$ cat src/rtl/timer_datapath_pkg.sv
// Shared command/terminal-count encodings and display constants
// for the stopwatch/timer controller and its datapath.
package timer_datapath_pkg;

    localparam int MAX_COUNT = 9999;

    localparam logic [2:0] CTR_LOAD  = 3'd0;
    localparam logic [2:0] CTR_UP    = 3'd1;
    localparam logic [2:0] CTR_DOWN  = 3'd2;
    localparam logic [2:0] CTR_CLEAR = 3'd3;

    localparam logic TC_UP   = 1'b0;
    localparam logic TC_DOWN = 1'b1;

    // {g,f,e,d,c,b,a}, active-low
    localparam logic [6:0] SEG_0     = 7'b1000000;
    localparam logic [6:0] SEG_1     = 7'b1111001;
    localparam logic [6:0] SEG_2     = 7'b0100100;
    localparam logic [6:0] SEG_3     = 7'b0110000;
    localparam logic [6:0] SEG_4     = 7'b0011001;
    localparam logic [6:0] SEG_5     = 7'b0010010;
    localparam logic [6:0] SEG_6     = 7'b0000010;
    localparam logic [6:0] SEG_7     = 7'b1111000;
    localparam logic [6:0] SEG_8     = 7'b0000000;
    localparam logic [6:0] SEG_9     = 7'b0010000;
    localparam logic [6:0] SEG_BLANK = 7'b1111111;

    function automatic logic [6:0] seg_encode(input logic [3:0] d);
        logic [6:0] s;
        case (d)
            4'd0:    s = SEG_0;
            4'd1:    s = SEG_1;
            4'd2:    s = SEG_2;
            4'd3:    s = SEG_3;
            4'd4:    s = SEG_4;
            4'd5:    s = SEG_5;
            4'd6:    s = SEG_6;
            4'd7:    s = SEG_7;
            4'd8:    s = SEG_8;
            4'd9:    s = SEG_9;
            default: s = SEG_BLANK;
        endcase
        return s;
    endfunction

endpackage

$ cat src/rtl/timer_datapath_bcd.sv
// Combinational double-dabble: 14-bit binary to four BCD digits,
// o_bcd[0] is the least significant digit.
module bin_to_bcd4 (
    input  logic [13:0]      i_bin,
    output logic [3:0][3:0]  o_bcd
);

    logic [29:0] w_sr;

    always_comb begin
        w_sr = {16'd0, i_bin};
        for (int i = 0; i < 14; i++) begin
            for (int d = 0; d < 4; d++) begin
                if (w_sr[14+4*d +: 4] >= 4'd5)
                    w_sr[14+4*d +: 4] = w_sr[14+4*d +: 4] + 4'd3;
            end
            w_sr = w_sr << 1;
        end
        o_bcd = w_sr[29:14];
    end

endmodule

$ cat src/rtl/timer_datapath.sv
// Timer datapath: count/limit registers, 10 ms tick prescaler,
// terminal-count flag and multiplexed seven-segment driver.
module timer_datapath #(
    parameter int TICK_DIV    = 1000000,
    parameter int REFRESH_DIV = 100000,
    parameter int MAX_COUNT   = timer_datapath_pkg::MAX_COUNT
) (
    input  logic        clk,
    input  logic        reset,
    input  logic        init_ld_en,
    input  logic        count_en,
    input  logic [2:0]  ctr_select,
    input  logic        tc_select,
    input  logic [16:0] init_val,
    input  logic        an_reset,
    output logic        tc_limit_reached,
    output logic [16:0] synch_init,
    output logic [3:0]  an,
    output logic [6:0]  sseg
);

    import timer_datapath_pkg::*;

    localparam int PW = (TICK_DIV > 1) ? $clog2(TICK_DIV) : 1;
    localparam int RW = (REFRESH_DIV > 1) ? $clog2(REFRESH_DIV) : 1;
    localparam logic [16:0] MAX17 = 17'(MAX_COUNT);

    logic [PW-1:0]     r_presc;
    logic [13:0]       r_count;
    logic [13:0]       r_limit;
    logic [16:0]       r_synch;
    logic              r_tc;
    logic [RW-1:0]     r_refresh;
    logic [1:0]        r_scan;
    logic [3:0]        r_an;
    logic [6:0]        r_sseg;

    logic [16:0]       w_clamped;
    logic [13:0]       w_clamp14;
    logic              w_tick;
    logic [PW-1:0]     w_presc_nxt;
    logic [3:0][3:0]   w_bcd;
    logic [3:0]        w_digit;

    assign w_clamped   = (init_val > MAX17) ? MAX17 : init_val;
    assign w_clamp14   = w_clamped[13:0];
    assign w_tick      = (r_presc == PW'(TICK_DIV - 1));
    assign w_presc_nxt = w_tick ? '0 : r_presc + 1'b1;

    // Commands only act while count_en is high; prescaler keeps its
    // partial tick across a pause.
    always_ff @(posedge clk or negedge reset) begin
        if (!reset) begin
            r_count <= '0;
            r_limit <= 14'(MAX_COUNT);
            r_synch <= '0;
            r_presc <= '0;
        end else if (count_en) begin
            case (ctr_select)
                CTR_LOAD: begin
                    if (init_ld_en) begin
                        r_count <= w_clamp14;
                        r_synch <= w_clamped;
                        r_presc <= '0;
                    end
                end
                CTR_CLEAR: begin
                    if (init_ld_en) begin
                        r_count <= '0;
                        r_limit <= w_clamp14;
                        r_synch <= w_clamped;
                        r_presc <= '0;
                    end
                end
                CTR_UP: begin
                    r_presc <= w_presc_nxt;
                    if (w_tick && (r_count < r_limit))
                        r_count <= r_count + 1'b1;
                end
                CTR_DOWN: begin
                    r_presc <= w_presc_nxt;
                    if (w_tick && (r_count != '0))
                        r_count <= r_count - 1'b1;
                end
                default: ;
            endcase
        end
    end

    always_ff @(posedge clk or negedge reset) begin
        if (!reset)
            r_tc <= 1'b0;
        else if (tc_select == TC_DOWN)
            r_tc <= (r_count == '0);
        else
            r_tc <= (r_count == r_limit);
    end

    bin_to_bcd4 u_bcd (
        .i_bin (r_count),
        .o_bcd (w_bcd)
    );

    assign w_digit = w_bcd[r_scan];

    always_ff @(posedge clk or negedge reset) begin
        if (!reset) begin
            r_refresh <= '0;
            r_scan    <= '0;
            r_an      <= 4'b1111;
            r_sseg    <= SEG_BLANK;
        end else if (an_reset) begin
            r_refresh <= '0;
            r_scan    <= '0;
            r_an      <= 4'b1111;
            r_sseg    <= SEG_BLANK;
        end else begin
            if (r_refresh == RW'(REFRESH_DIV - 1)) begin
                r_refresh <= '0;
                r_scan    <= r_scan + 2'd1;
            end else begin
                r_refresh <= r_refresh + 1'b1;
            end
            r_an   <= ~(4'b0001 << r_scan);
            r_sseg <= seg_encode(w_digit);
        end
    end

    assign tc_limit_reached = r_tc;
    assign synch_init       = r_synch;
    assign an               = r_an;
    assign sseg             = r_sseg;

endmodule

$ cat config.mk
export PLATFORM = asap7
export DESIGN_NAME = timer_datapath
export DESIGN_NICKNAME = d
export VERILOG_FILES = /design/src/rtl/timer_datapath_pkg.sv /design/src/rtl/timer_datapath_bcd.sv /design/src/rtl/timer_datapath.sv
export SDC_FILE = /design/constraint.sdc
export NUM_CORES = 1
export LEC_CHECK = 0
export BUFFER_PORTS_ARGS = -buffer_cell BUFx2_ASAP7_75t_R
export CORE_ASPECT_RATIO = 1.25
export CORE_MARGIN = 1.2
export CORE_UTILIZATION = 55
export CORNER = TC
export CTS_BUF_LIST = BUFx4_ASAP7_75t_R
export DETAILED_ROUTE_END_ITERATION = 10
export PLACE_DENSITY = 0.78
export SLEW_MARGIN = 0
export SYNTH_ARGS = -nofsm -noshare
export SYNTH_HDL_FRONTEND = slang
export SYNTH_SLANG_ARGS = --single-unit
export TNS_END_PERCENT = 30
$ cat constraint.sdc
# times in ps, capacitances in fF
create_clock -name clk -period 690 [get_ports clk]
set_clock_uncertainty 5 [all_clocks]
set_input_delay 69 -clock clk [delete_from_list [all_inputs] [get_ports clk]]
set_output_delay 69 -clock clk [all_outputs]
set_load 1 [all_outputs]
==> flow_summary.yaml, run 1 <==
synthesis:
  avgSynthCellArea_sq_um: 0.129
  syn_inst: 990
  ys_async_sr_fraction: 1.00
  synth_most_common_cell: "DFFASRHQNx1"
  synth_top_cell_by_area: "DFFASRHQNx1"
  yosysSeqAreaShare: 0.276
  syn_area_sq_um: 128
  yosys_warnings: 1
  ys_types: 53
  yosys-top-cells-area: "DFFASRHQNx1, NAND2x1, OA21x2, AND3x1, XNOR2x2"
  synth_common_cells: "DFFASRHQNx1, NAND2x1, OA21x2, AND3x1, AO21x1"
  synth_top_area_frac: 0.276
  synth.ff_latch_count: 93
  synth_flop_cell: "DFFASRHQNx1"
worst_setup_path:
  slowest_stage: "DFFASRHQNx1"
  path_buf_inv: 4
  crit_path_end_kind: "flop"
  start_kind: "flop"
  crit_cells: 21
  endpoint: "sseg[2]"
  r2r-start: "r_count[9]"
  r2r-end: "sseg[2]"
  arrival_ps: 754
  crit_start: "r_count[9]"
  crit_fanout: 7
  r2r_cells: 21
  critPathKind: "flop to flop"
  slowest_delay_ps: 67
  required_ps: 732
  rrSetupSlack_ps: -22
  cp_top_family: "compound AO/OA/AOI/OAI gates"
  crit_chain: "BUFx6f -> BUFx6f -> AND4x2 -> NAND2x1 -> AO32x2 -> BUFx6f -> NAND2x2 -> AOI221x1 -> BUFx3 -> AO32x1 -> AO32x1 -> AO31x2 -> AOI221x1 -> XNOR2x2 -> AO32x1 -> AO21x1 -> XOR2x2 -> OA21x2 -> OA211x2 -> OR3x1 -> NAND2x1"
floorplan:
  fp.coreArea_sq_um: 227
  die_w_microns: 16.0
  ios: 55
  die_h_microns: 19.4
  dieArea_sq_um: 311
  initial_core_util: 0.562
  num_rows: 62
drt:
  first_pass_iters: 4
  wl_m3_microns: 1500
  dr_wl_m4_microns: 213
  drtAntennaViolNets: 0
  wirelength_microns: 2630
  num_vias: 10300
  topRoutingLayerUsed: "M5"
  wl_per_cell_microns: 1.90
  route.detailed.drc: 0
  m2_length_microns: 863
  dr.first_iter.drc_count: 215
  via_per_inst: 7.44
clock_network:
  insertion_delay_ps: 68
  clk_pin_slew_ps: 31
  cts_made_buffers: 9
  clock_path_buffers: 2
  root_buffer: "BUFx4"
  htreeDepth: 3
  cts.sinks: 93
  tritoncts: "done"
grt:
  grt_max_degree: 57
  grt_overflow: 0
  grt_pass1_wl_microns: 4330
  grt_pass1_vias: 9282
  grt.total_usage: 0.101
status:
  outcome: "complete, but fails checks"
  violations: "setup timing"
worst_hold_path:
  hp-class: "input pin to asynchronous set/reset pin"
pwr:
  p_comb_frac: 0.855
  p_int_w: 0.000996
  switching_share: 0.445
  pwr-share-seq: 0.094
  peakVddDrop_mv: 7.17
  p_switching_w: 0.000798
  p_per_area_mw_per_mm2: 11800
  p_total_w: 0.00179
  power_frac_clock: 0.050
  power.leakage_nw: 121
final_layout:
  nNetsFinal: 1285
  drive_above_1_share: 0.412
  finish.instance_area_sq_um: 152
  syn2layout_area_growth_pct: 19.3
  fillers: 1208
  antenna_cells: 0
  regArea_sq_um: 35.3
  multi_input_area_sq_um: 83.7
placement:
  port_buffers: 51
  place_area_sq_um: 148
  dpl.hpwl_microns: 2070
  gp_congestion: 0.592
timing:
  period_share: 1.03
  rsz0062_at_grt: "yes"
  setup_slack_ps: -22.0
  tightest_slew_ps: 239
  drv_slew: 0
  clock.fmax_ghz: 1.40
  setup_viol: 7
  hold_viol_final: 0
  period_needed_ps: 712
  slew_headroom: 0.253
job:
  cap_viol_max_count: 0
worst min path at each step:
stage | slack [ps] | end | depth (start not counted)
after detailed placement | 66 | synch_init[5] | 2
final | 3 | synch_init[10] | 1
after CTS | 16 | tc_limit_reached | 2
after floorplan | 37 | an[0] | 0
after global placement | 65 | r_refresh[2] | 2
after global routing | 8 | synch_init[10] | 1
power groups by stage:
stage          clock [W]  sequential, W  combinational [W]
2_1_floorplan          0       0.000169            0.00112
3_3_place_gp           0       0.000173            0.00145
3_5_place_dp           0       0.000173            0.00146
4_1_cts        0.0000913       0.000169            0.00150
5_1_grt        0.0000957       0.000171            0.00160
6_report       0.0000904       0.000169            0.00154
per-stage QoR:
| stage | cells | utilization | TNS [ps] | hold WS (ps) | worst slack (ps) |
|---|---|---|---|---|---|
| CTS | 1378 | 0.667 | -82.3 | 16.2 | -15.9 |
| global placement | 1353 | 0.653 | -146 | 65.4 | -25.4 |
| floorplan | 1084 | - | -214 | 37.3 | -38.9 |
| detailed placement | 1353 | 0.653 | -186 | 65.6 | -31.2 |
| global route | 1386 | 0.671 | -232 | 8.46 | -38.5 |
| finish | 1386 | 0.671 | -123 | 2.99 | -22.0 |
worst register-to-register path, stage delays in order (launching register included):
cell and delay (ps):
DFFASRHQNx1 67, BUFx6f 26, BUFx6f 20, AND4x2 40, NAND2x1 11, AO32x2 48, BUFx6f 28, NAND2x2 16
AOI221x1 33, BUFx3 35, AO32x1 32, AO32x1 38, AO31x2 25, AOI221x1 21, XNOR2x2 40, AO32x1 35
AO21x1 25, XOR2x2 27, OA21x2 23, OA211x2 50, OR3x1 36, NAND2x1 11
state kept, by name, indices dropped and copies added (netlist names):
signal,count
an,4
r_count,14
r_limit,14
r_presc,20
r_refresh,17
r_scan,2
sseg,7
synch_init,14
tc_limit_reached,1
area by class of cell:
cell class	count	share of cell area
multi-input cells	764	0.550
flip-flops and latches	93	0.232
repair buffers	228	0.136
tie cells	96	0.0276
well taps	124	0.0237
inverters	65	0.0196
clock buffers	9	0.00603
clock inverters	7	0.00594
cells by family (layout without fill, tap and decap cells):
kind of cell / count (synthesis) / after routing / share of synthesized area
AO/OA/AOI/OAI: 293 / 294 / 0.278
XOR/XNOR: 50 / 50 / 0.0634
adder cells (fa/ha/maj): 16 / 16 / 0.0176
buffers and inverters: 132 / 309 / 0.0717
flip-flops: 93 / 93 / 0.276
other: 2 / 96 / 0.000685
AND/OR/NAND/NOR: 404 / 404 / 0.292
routing by layer:
metal,GRT usage,vias to the layer above
M7,0,-
M6,0,0
M5,0.0190,0
M4,0.0165,64
M3,0.235,614
M2,0.213,5624
M1,-,4009
placed cells by master, fill, tap and decap left out, types with 8 or more instances in the layout:
cell	instances
AND2x2	53
AND3x1	66
AND4x1	23
AND5x1	8
AO21x1	58
AO221x1	18
AO22x1	9
AO32x1	17
AOI21x1	20
AOI221x1	10
AOI22x1	14
BUFx2	50
BUFx3	152
BUFx4	9
BUFx6f	25
DFFASRHQNx1	93
INVx1	59
MAJx2	14
NAND2x1	85
NOR2x1	29
OA211x2	14
OA21x2	71
OAI21x1	25
OR2x2	32
OR3x1	60
OR4x1	20
TIEHIx1	93
XNOR2x2	37
XOR2x2	8
timing repair:
action,4_1_cts,5_1_grt
setup buffers,8,8
gates resized for setup,11,8
gates cloned,1,0
hold buffers,0,0
setup endpoints to repair,7,7
endpoints found under the hold margin,0,0
pin swaps,16,30
No activity file was read; power rests on OpenSTA's default activity.
==> run 2: changes to the inputs <==
--- a/config.mk
+++ b/config.mk
@@ -8,11 +8,10 @@
 export BUFFER_PORTS_ARGS = -buffer_cell BUFx2_ASAP7_75t_R
 export CORE_ASPECT_RATIO = 1.25
 export CORE_MARGIN = 1.2
-export CORE_UTILIZATION = 55
+export CORE_UTILIZATION = 35
 export CORNER = TC
 export CTS_BUF_LIST = BUFx4_ASAP7_75t_R
 export DETAILED_ROUTE_END_ITERATION = 10
-export PLACE_DENSITY = 0.78
 export SLEW_MARGIN = 0
 export SYNTH_ARGS = -nofsm -noshare
 export SYNTH_HDL_FRONTEND = slang
==> constraint.sdc (replaced) <==
# times in ps, capacitances in fF
create_clock -name clk -period 615 [get_ports clk]
set_clock_uncertainty 5 [all_clocks]
set_input_delay 61.5 -clock clk [delete_from_list [all_inputs] [get_ports clk]]
set_output_delay 61.5 -clock clk [all_outputs]
set_load 1 [all_outputs]
==> run 2 against run 1 <==
The run still ends with setup timing unresolved. Non-clock buffer count increased by 2. Combinational power increased by 9%. Sequential cell count unchanged. Die area increased by 49%. Cell area increased by 0.80%. Core utilization decreased by 24 points. Sequential share of layout area decreased by 0.18 points. Global-route usage decreased by 3.0 points. Clock power increased by 17%. Critical endpoint is now sseg[6]. Largest power group unchanged. Highest routed layer unchanged.
==> flow_summary.yaml, run 2 (synthesis results as in run 1) <==
final_layout:
  finish.utilization: 0.428
  layout_commonest_cell: "BUFx3"
  nNetsFinal: 1287
  antenna_cells: 0
  drive_above_1_share: 0.411
  syn2layout_area_growth_pct: 20.3
  largest_reg_flops: 20
  instances_no_fill: 1420
  regMostFlops: "r_presc"
  reg_top3: "r_presc x20, r_refresh x17"
  mostFrequentLayoutCells: "BUFx3, DFFASRHQNx1, TIEHIx1, NAND2x1, OA21x2"
timing:
  slew_headroom: 0.380
  clock.fmax_ghz: 1.40
  holdWs_ps: 9.79
  period_share: 1.16
  setup_slack_ps: -101
  setup_viol: 7
  rsz0062_at_grt: "yes"
  drv_slew: 0
  period_needed_ps: 716
  tightest_slew_ps: 198
  hold_viol_final: 0
drt:
  first_pass_iters: 4
  drtAntennaViolNets: 0
  wirelength_microns: 2770
  num_vias: 10200
  wl_per_cell_microns: 1.95
  route.detailed.drc: 0
  via_per_inst: 7.17
  dr.first_iter.drc_count: 209
pwr:
  peakVddDrop_mv: 4.94
  power.leakage_nw: 121
  p_per_area_mw_per_mm2: 12900
  p_total_w: 0.00197
worst_setup_path:
  start_kind: "flop"
  crit_path_end_kind: "flop"
  arrival_ps: 762
  r2r-end: "sseg[6]"
  r2r_cells: 21
  crit_fanout: 7
  rrSetupSlack_ps: -101
  required_ps: 661
  critPathKind: "flop to flop"
  r2r-start: "r_count[9]"
floorplan:
  die_h_microns: 23.7
  ios: 55
  die_w_microns: 19.5
  num_rows: 78
  initial_core_util: 0.356
  fp.coreArea_sq_um: 358
  dieArea_sq_um: 463
clock_network:
  insertion_delay_ps: 69
  htreeDepth: 3
  clk_pin_slew_ps: 33
  cts.sinks: 93
  root_buffer: "BUFx4"
  cts_made_buffers: 9
  clock_path_buffers: 2
  tritoncts: "done"
worst_hold_path:
  hold_end: "tc_limit_reached"
  min_from: "tc_select"
  hp-class: "input pin to flop"
  min_path_cells: 2
placement:
  pre_cts_ws_ps: -104
  dp.cells: 1394
  dpl.hpwl_microns: 2210
  gp_congestion: 0.589
  port_buffers: 51
status:
  violations: "setup timing"
  outcome: "complete, but fails checks"
grt:
  grt_overflow: 0
  grt_pass1_vias: 9329
  grt.total_usage: 0.0708
  grt_pass1_wl_microns: 4420
  grt_max_degree: 51
job:
  cap_viol_max_count: 0
run 2: worst max-delay path: stages (launching register included):
cell and delay [ps]:
DFFASRHQNx1 70, BUFx6f 28, INVx4 13, AND4x1 34, AOI211x1 13, AO32x2 49, BUFx3 25, AO32x1 31
AO21x2 34, AO31x2 25, AO221x1 40, BUFx3 27, OR4x1 36, OA211x2 41, AND3x2 24, AO21x2 34
OA211x2 41, OR3x1 29, AND2x2 23, OA31x2 27, NOR2x1 14, AO221x1 28
run 2: cell type report:
cell class	count	area, sq um
sequential	93	35.3
tap	156	4.55
multi-input combinational	764	83.5
inverter	65	3.00
timing repair buffer	230	20.5
clock buffer	9	0.919
fill	1908	205
tie	96	4.20
clock inverter	7	1.57
run 2: per-stage QoR:
stage,instance area [sq um],TNS [ps]
after floorplan,132,-739
after global placement,150,-665
after detailed placement,150,-691
after CTS,153,-660
after global routing,153,-804
final,153,-657
run 2: report_power, final:
part,total (W),internal [W],leakage [nW],switching (W)
registers,0.000188,0.000167,15.7,0.0000202
logic,0.00168,0.000885,103,0.000794
clock network,0.000106,0.0000347,2.05,0.0000716
total,0.00197,0.00109,121,0.000886
run 2: worst max path at each step:
stage,slack [ps],endpoint,from
after global placement,-100,sseg[2],r_count[9]
after CTS,-99,sseg[6],r_count[9]
after floorplan,-114,sseg[2],r_count[11]
after global routing,-120,sseg[2],r_count[9]
final,-101,sseg[6],r_count[9]
after detailed placement,-104,sseg[3],r_count[9]
run 2: metal layers:
metal | track usage | vias to the layer above | routed length, microns
M5 | 0.0123 | 0 | 43
M3 | 0.168 | 391 | 1550
M7 | 0 | - | 0
M4 | 0.0107 | 42 | 159
M2 | 0.148 | 5736 | 1020
M1 | - | 4012 | -
M6 | 0 | 0 | 0
run 2: what timing repair did:
| action | in CTS | in global routing |
|---|---|---|
| resized for setup | 10 | 4 |
| setup buffers | 5 | 3 |
| hold buffers | 0 | 1 |
| setup endpoints to repair | 7 | 7 |
| gates cloned | 1 | 0 |
| endpoints found under the hold margin | 0 | 1 |
| pin swaps | 14 | 10 |
==> run 3: changes to the inputs <==
--- a/config.mk
+++ b/config.mk
@@ -8,10 +8,12 @@
 export BUFFER_PORTS_ARGS = -buffer_cell BUFx2_ASAP7_75t_R
 export CORE_ASPECT_RATIO = 1.25
 export CORE_MARGIN = 1.2
-export CORE_UTILIZATION = 35
+export CORE_UTILIZATION = 55
 export CORNER = TC
 export CTS_BUF_LIST = BUFx4_ASAP7_75t_R
 export DETAILED_ROUTE_END_ITERATION = 10
+export PLACE_DENSITY = 0.78
+export SETUP_SLACK_MARGIN = 5.0
 export SLEW_MARGIN = 0
 export SYNTH_ARGS = -nofsm -noshare
 export SYNTH_HDL_FRONTEND = slang
==> run 3 against run 2 <==
The flow still finishes with violations (setup timing). Global-route usage increased by 3.2 points. Sequential power barely moved. Cell area up 0.33%. Worst hold slack lost 3.4 ps. Total power is 0.98% higher. First-iteration DRC count grew 31%. Maximum frequency grew 0.22%. Non-clock buffer count increased by 13. Die area down 33%. Critical path depth grew 1. Cell count shrank 1.3%. Critical path type unchanged. Largest power group unchanged. Highest routed layer unchanged.
==> flow_summary.yaml, run 3 (synthesis results as in run 1) <==
status:
  outcome: "complete, but fails checks"
  violations: "setup timing"
drt:
  first_pass_iters: 4
  route.detailed.drc: 0
  wl_m3_microns: 1550
  dr_wl_m4_microns: 191
  wl_per_cell_microns: 1.92
  via_per_inst: 7.31
  dr.first_iter.drc_count: 273
  num_vias: 10200
  drtAntennaViolNets: 0
  m2_length_microns: 901
  wirelength_microns: 2700
pwr:
  peakVddDrop_mv: 7.28
  p_per_area_mw_per_mm2: 12900
  p_total_w: 0.00199
  power.leakage_nw: 123
job:
  cap_viol_max_count: 0
timing:
  setup_viol: 7
  hold_viol_final: 0
  drv_slew: 0
  period_share: 1.16
  setup_slack_ps: -99.6
  slew_headroom: 0.262
  clock.fmax_ghz: 1.40
  rsz0062_at_grt: "yes"
  setup_tns_ps: -665
  period_needed_ps: 715
  tightest_slew_ps: 236
clock_network:
  cts.sinks: 93
  clock_path_buffers: 2
  clk_pin_slew_ps: 34
  cts_hold_buf: 0
  tritoncts: "done"
  root_buffer: "BUFx4"
  insertion_delay_ps: 70
  cts_made_buffers: 9
  htreeDepth: 3
placement:
  dp.cells: 1375
  gp_congestion: 0.582
  port_buffers: 51
  dpl.hpwl_microns: 2130
  pre_cts_ws_ps: -102
worst_setup_path:
  r2r-end: "sseg[3]"
  rrSetupSlack_ps: -100
  crit_chain: "BUFx6f -> BUFx6f -> BUFx3 -> AND4x1 -> OA21x2 -> OR3x1 -> BUFx3 -> AO31x2 -> AO211x2 -> OR2x2 -> OA211x2 -> AO21x1 -> BUFx3 -> AO211x2 -> OA21x2 -> AND3x1 -> AO21x1 -> OA21x2 -> NOR3x1 -> OA21x2 -> XNOR2x1 -> AO221x1"
  r2r_cells: 22
  crit_path_end_kind: "flop"
  slowest_stage: "DFFASRHQNx1"
  endpoint: "sseg[3]"
  slowest_delay_ps: 74
  critPathKind: "flop to flop"
  r2r-start: "r_count[8]"
  crit_fanout: 8
  arrival_ps: 762
  crit_start: "r_count[8]"
  critPathMostFrequentCell: "OA21x2"
  start_kind: "flop"
  required_ps: 662
final_layout:
  instances_no_fill: 1402
  finish.utilization: 0.679
  drive_above_1_share: 0.415
  largest_reg_flops: 20
  syn2layout_area_growth_pct: 20.7
  layout_commonest_cell: "BUFx3"
  antenna_cells: 0
  nNetsFinal: 1301
  mostFrequentLayoutCells: "BUFx3, DFFASRHQNx1, TIEHIx1, NAND2x1, OA21x2"
  fillers: 1189
  regMostFlops: "r_presc"
  reg_top3: "r_presc x20, r_refresh x17"
floorplan:
  die_w_microns: 16.0
  fp.coreArea_sq_um: 227
  num_rows: 62
  die_h_microns: 19.4
  initial_core_util: 0.562
  ios: 55
  dieArea_sq_um: 311
grt:
  grt.total_usage: 0.103
  grt_pass1_wl_microns: 4400
  grt_max_degree: 62
  grt_overflow: 0
  grt_pass1_vias: 9519
worst_hold_path:
  hp-class: "input pin to asynchronous set/reset pin"
==> run 3: changes by cell type in the layout (fill, tap and decap cells not counted), sizes merged <==
cell and change:
AOI21 +1, BUF +13, CKINVDC -1, INV +1
==> run 3: worst min-delay path by stage <==
stage	end	slack, ps
6_report	r_limit[12]	6
5_1_grt	synch_init[12]	5
4_1_cts	tc_limit_reached	8
3_5_place_dp	synch_init[5]	65
3_3_place_gp	r_presc[2]	66
2_1_floorplan	an[0]	30
==> run 3: critical path: cells and delay by family, from the launching register on <==
family,cells,cell delay (ps)
AOI/OAI and AO/OA,11,347
xor gates and xnor gates,1,24
buffers and inverters,5,117
DFF,1,74
and+or+nand+nor,5,123
==> run 3: metal layers <==
metal  share of wire  GRT usage
M3              0.58      0.243
M2              0.33      0.215
M4             0.071     0.0167
M5             0.019     0.0167
M7                 0          0
M6                 0          0
==> run 3: where the power goes <==
part	switching [W]	internal [W]	total [W]
clock	0.0000733	0.0000348	0.000108
combinational	0.000800	0.000896	0.00170
sequential	0.0000203	0.000167	0.000188
==> run 3: area by class of cell <==
cell class                      count  area (sq um)  share of cell area
Clock buffer                        9         0.919             0.00596
Clock inverter                      7          1.39             0.00899
Inverter                           65          2.99              0.0194
Multi-Input combinational cell    765          83.8               0.544
Sequential cell                    93          35.3               0.229
Tap cell                          124          3.62              0.0235
Tie cell                           96          4.20              0.0273
Timing Repair Buffer              243          21.8               0.142
==> run 3: per-stage QoR <==
step / hold slack [ps] / instance area (sq um)
2_1_floorplan: 29.8 / 132
3_3_place_gp: 65.6 / 150
3_5_place_dp: 65.2 / 150
4_1_cts: 7.75 / 153
5_1_grt: 5.30 / 154
6_report: 6.39 / 154
==> run 3: timing repair <==
action | in CTS | in global routing
pin swaps | 13 | 19
endpoints found under the setup margin | 7 | 7
cloned | 1 | 1
resized for setup | 5 | 5
setup buffers | 5 | 4
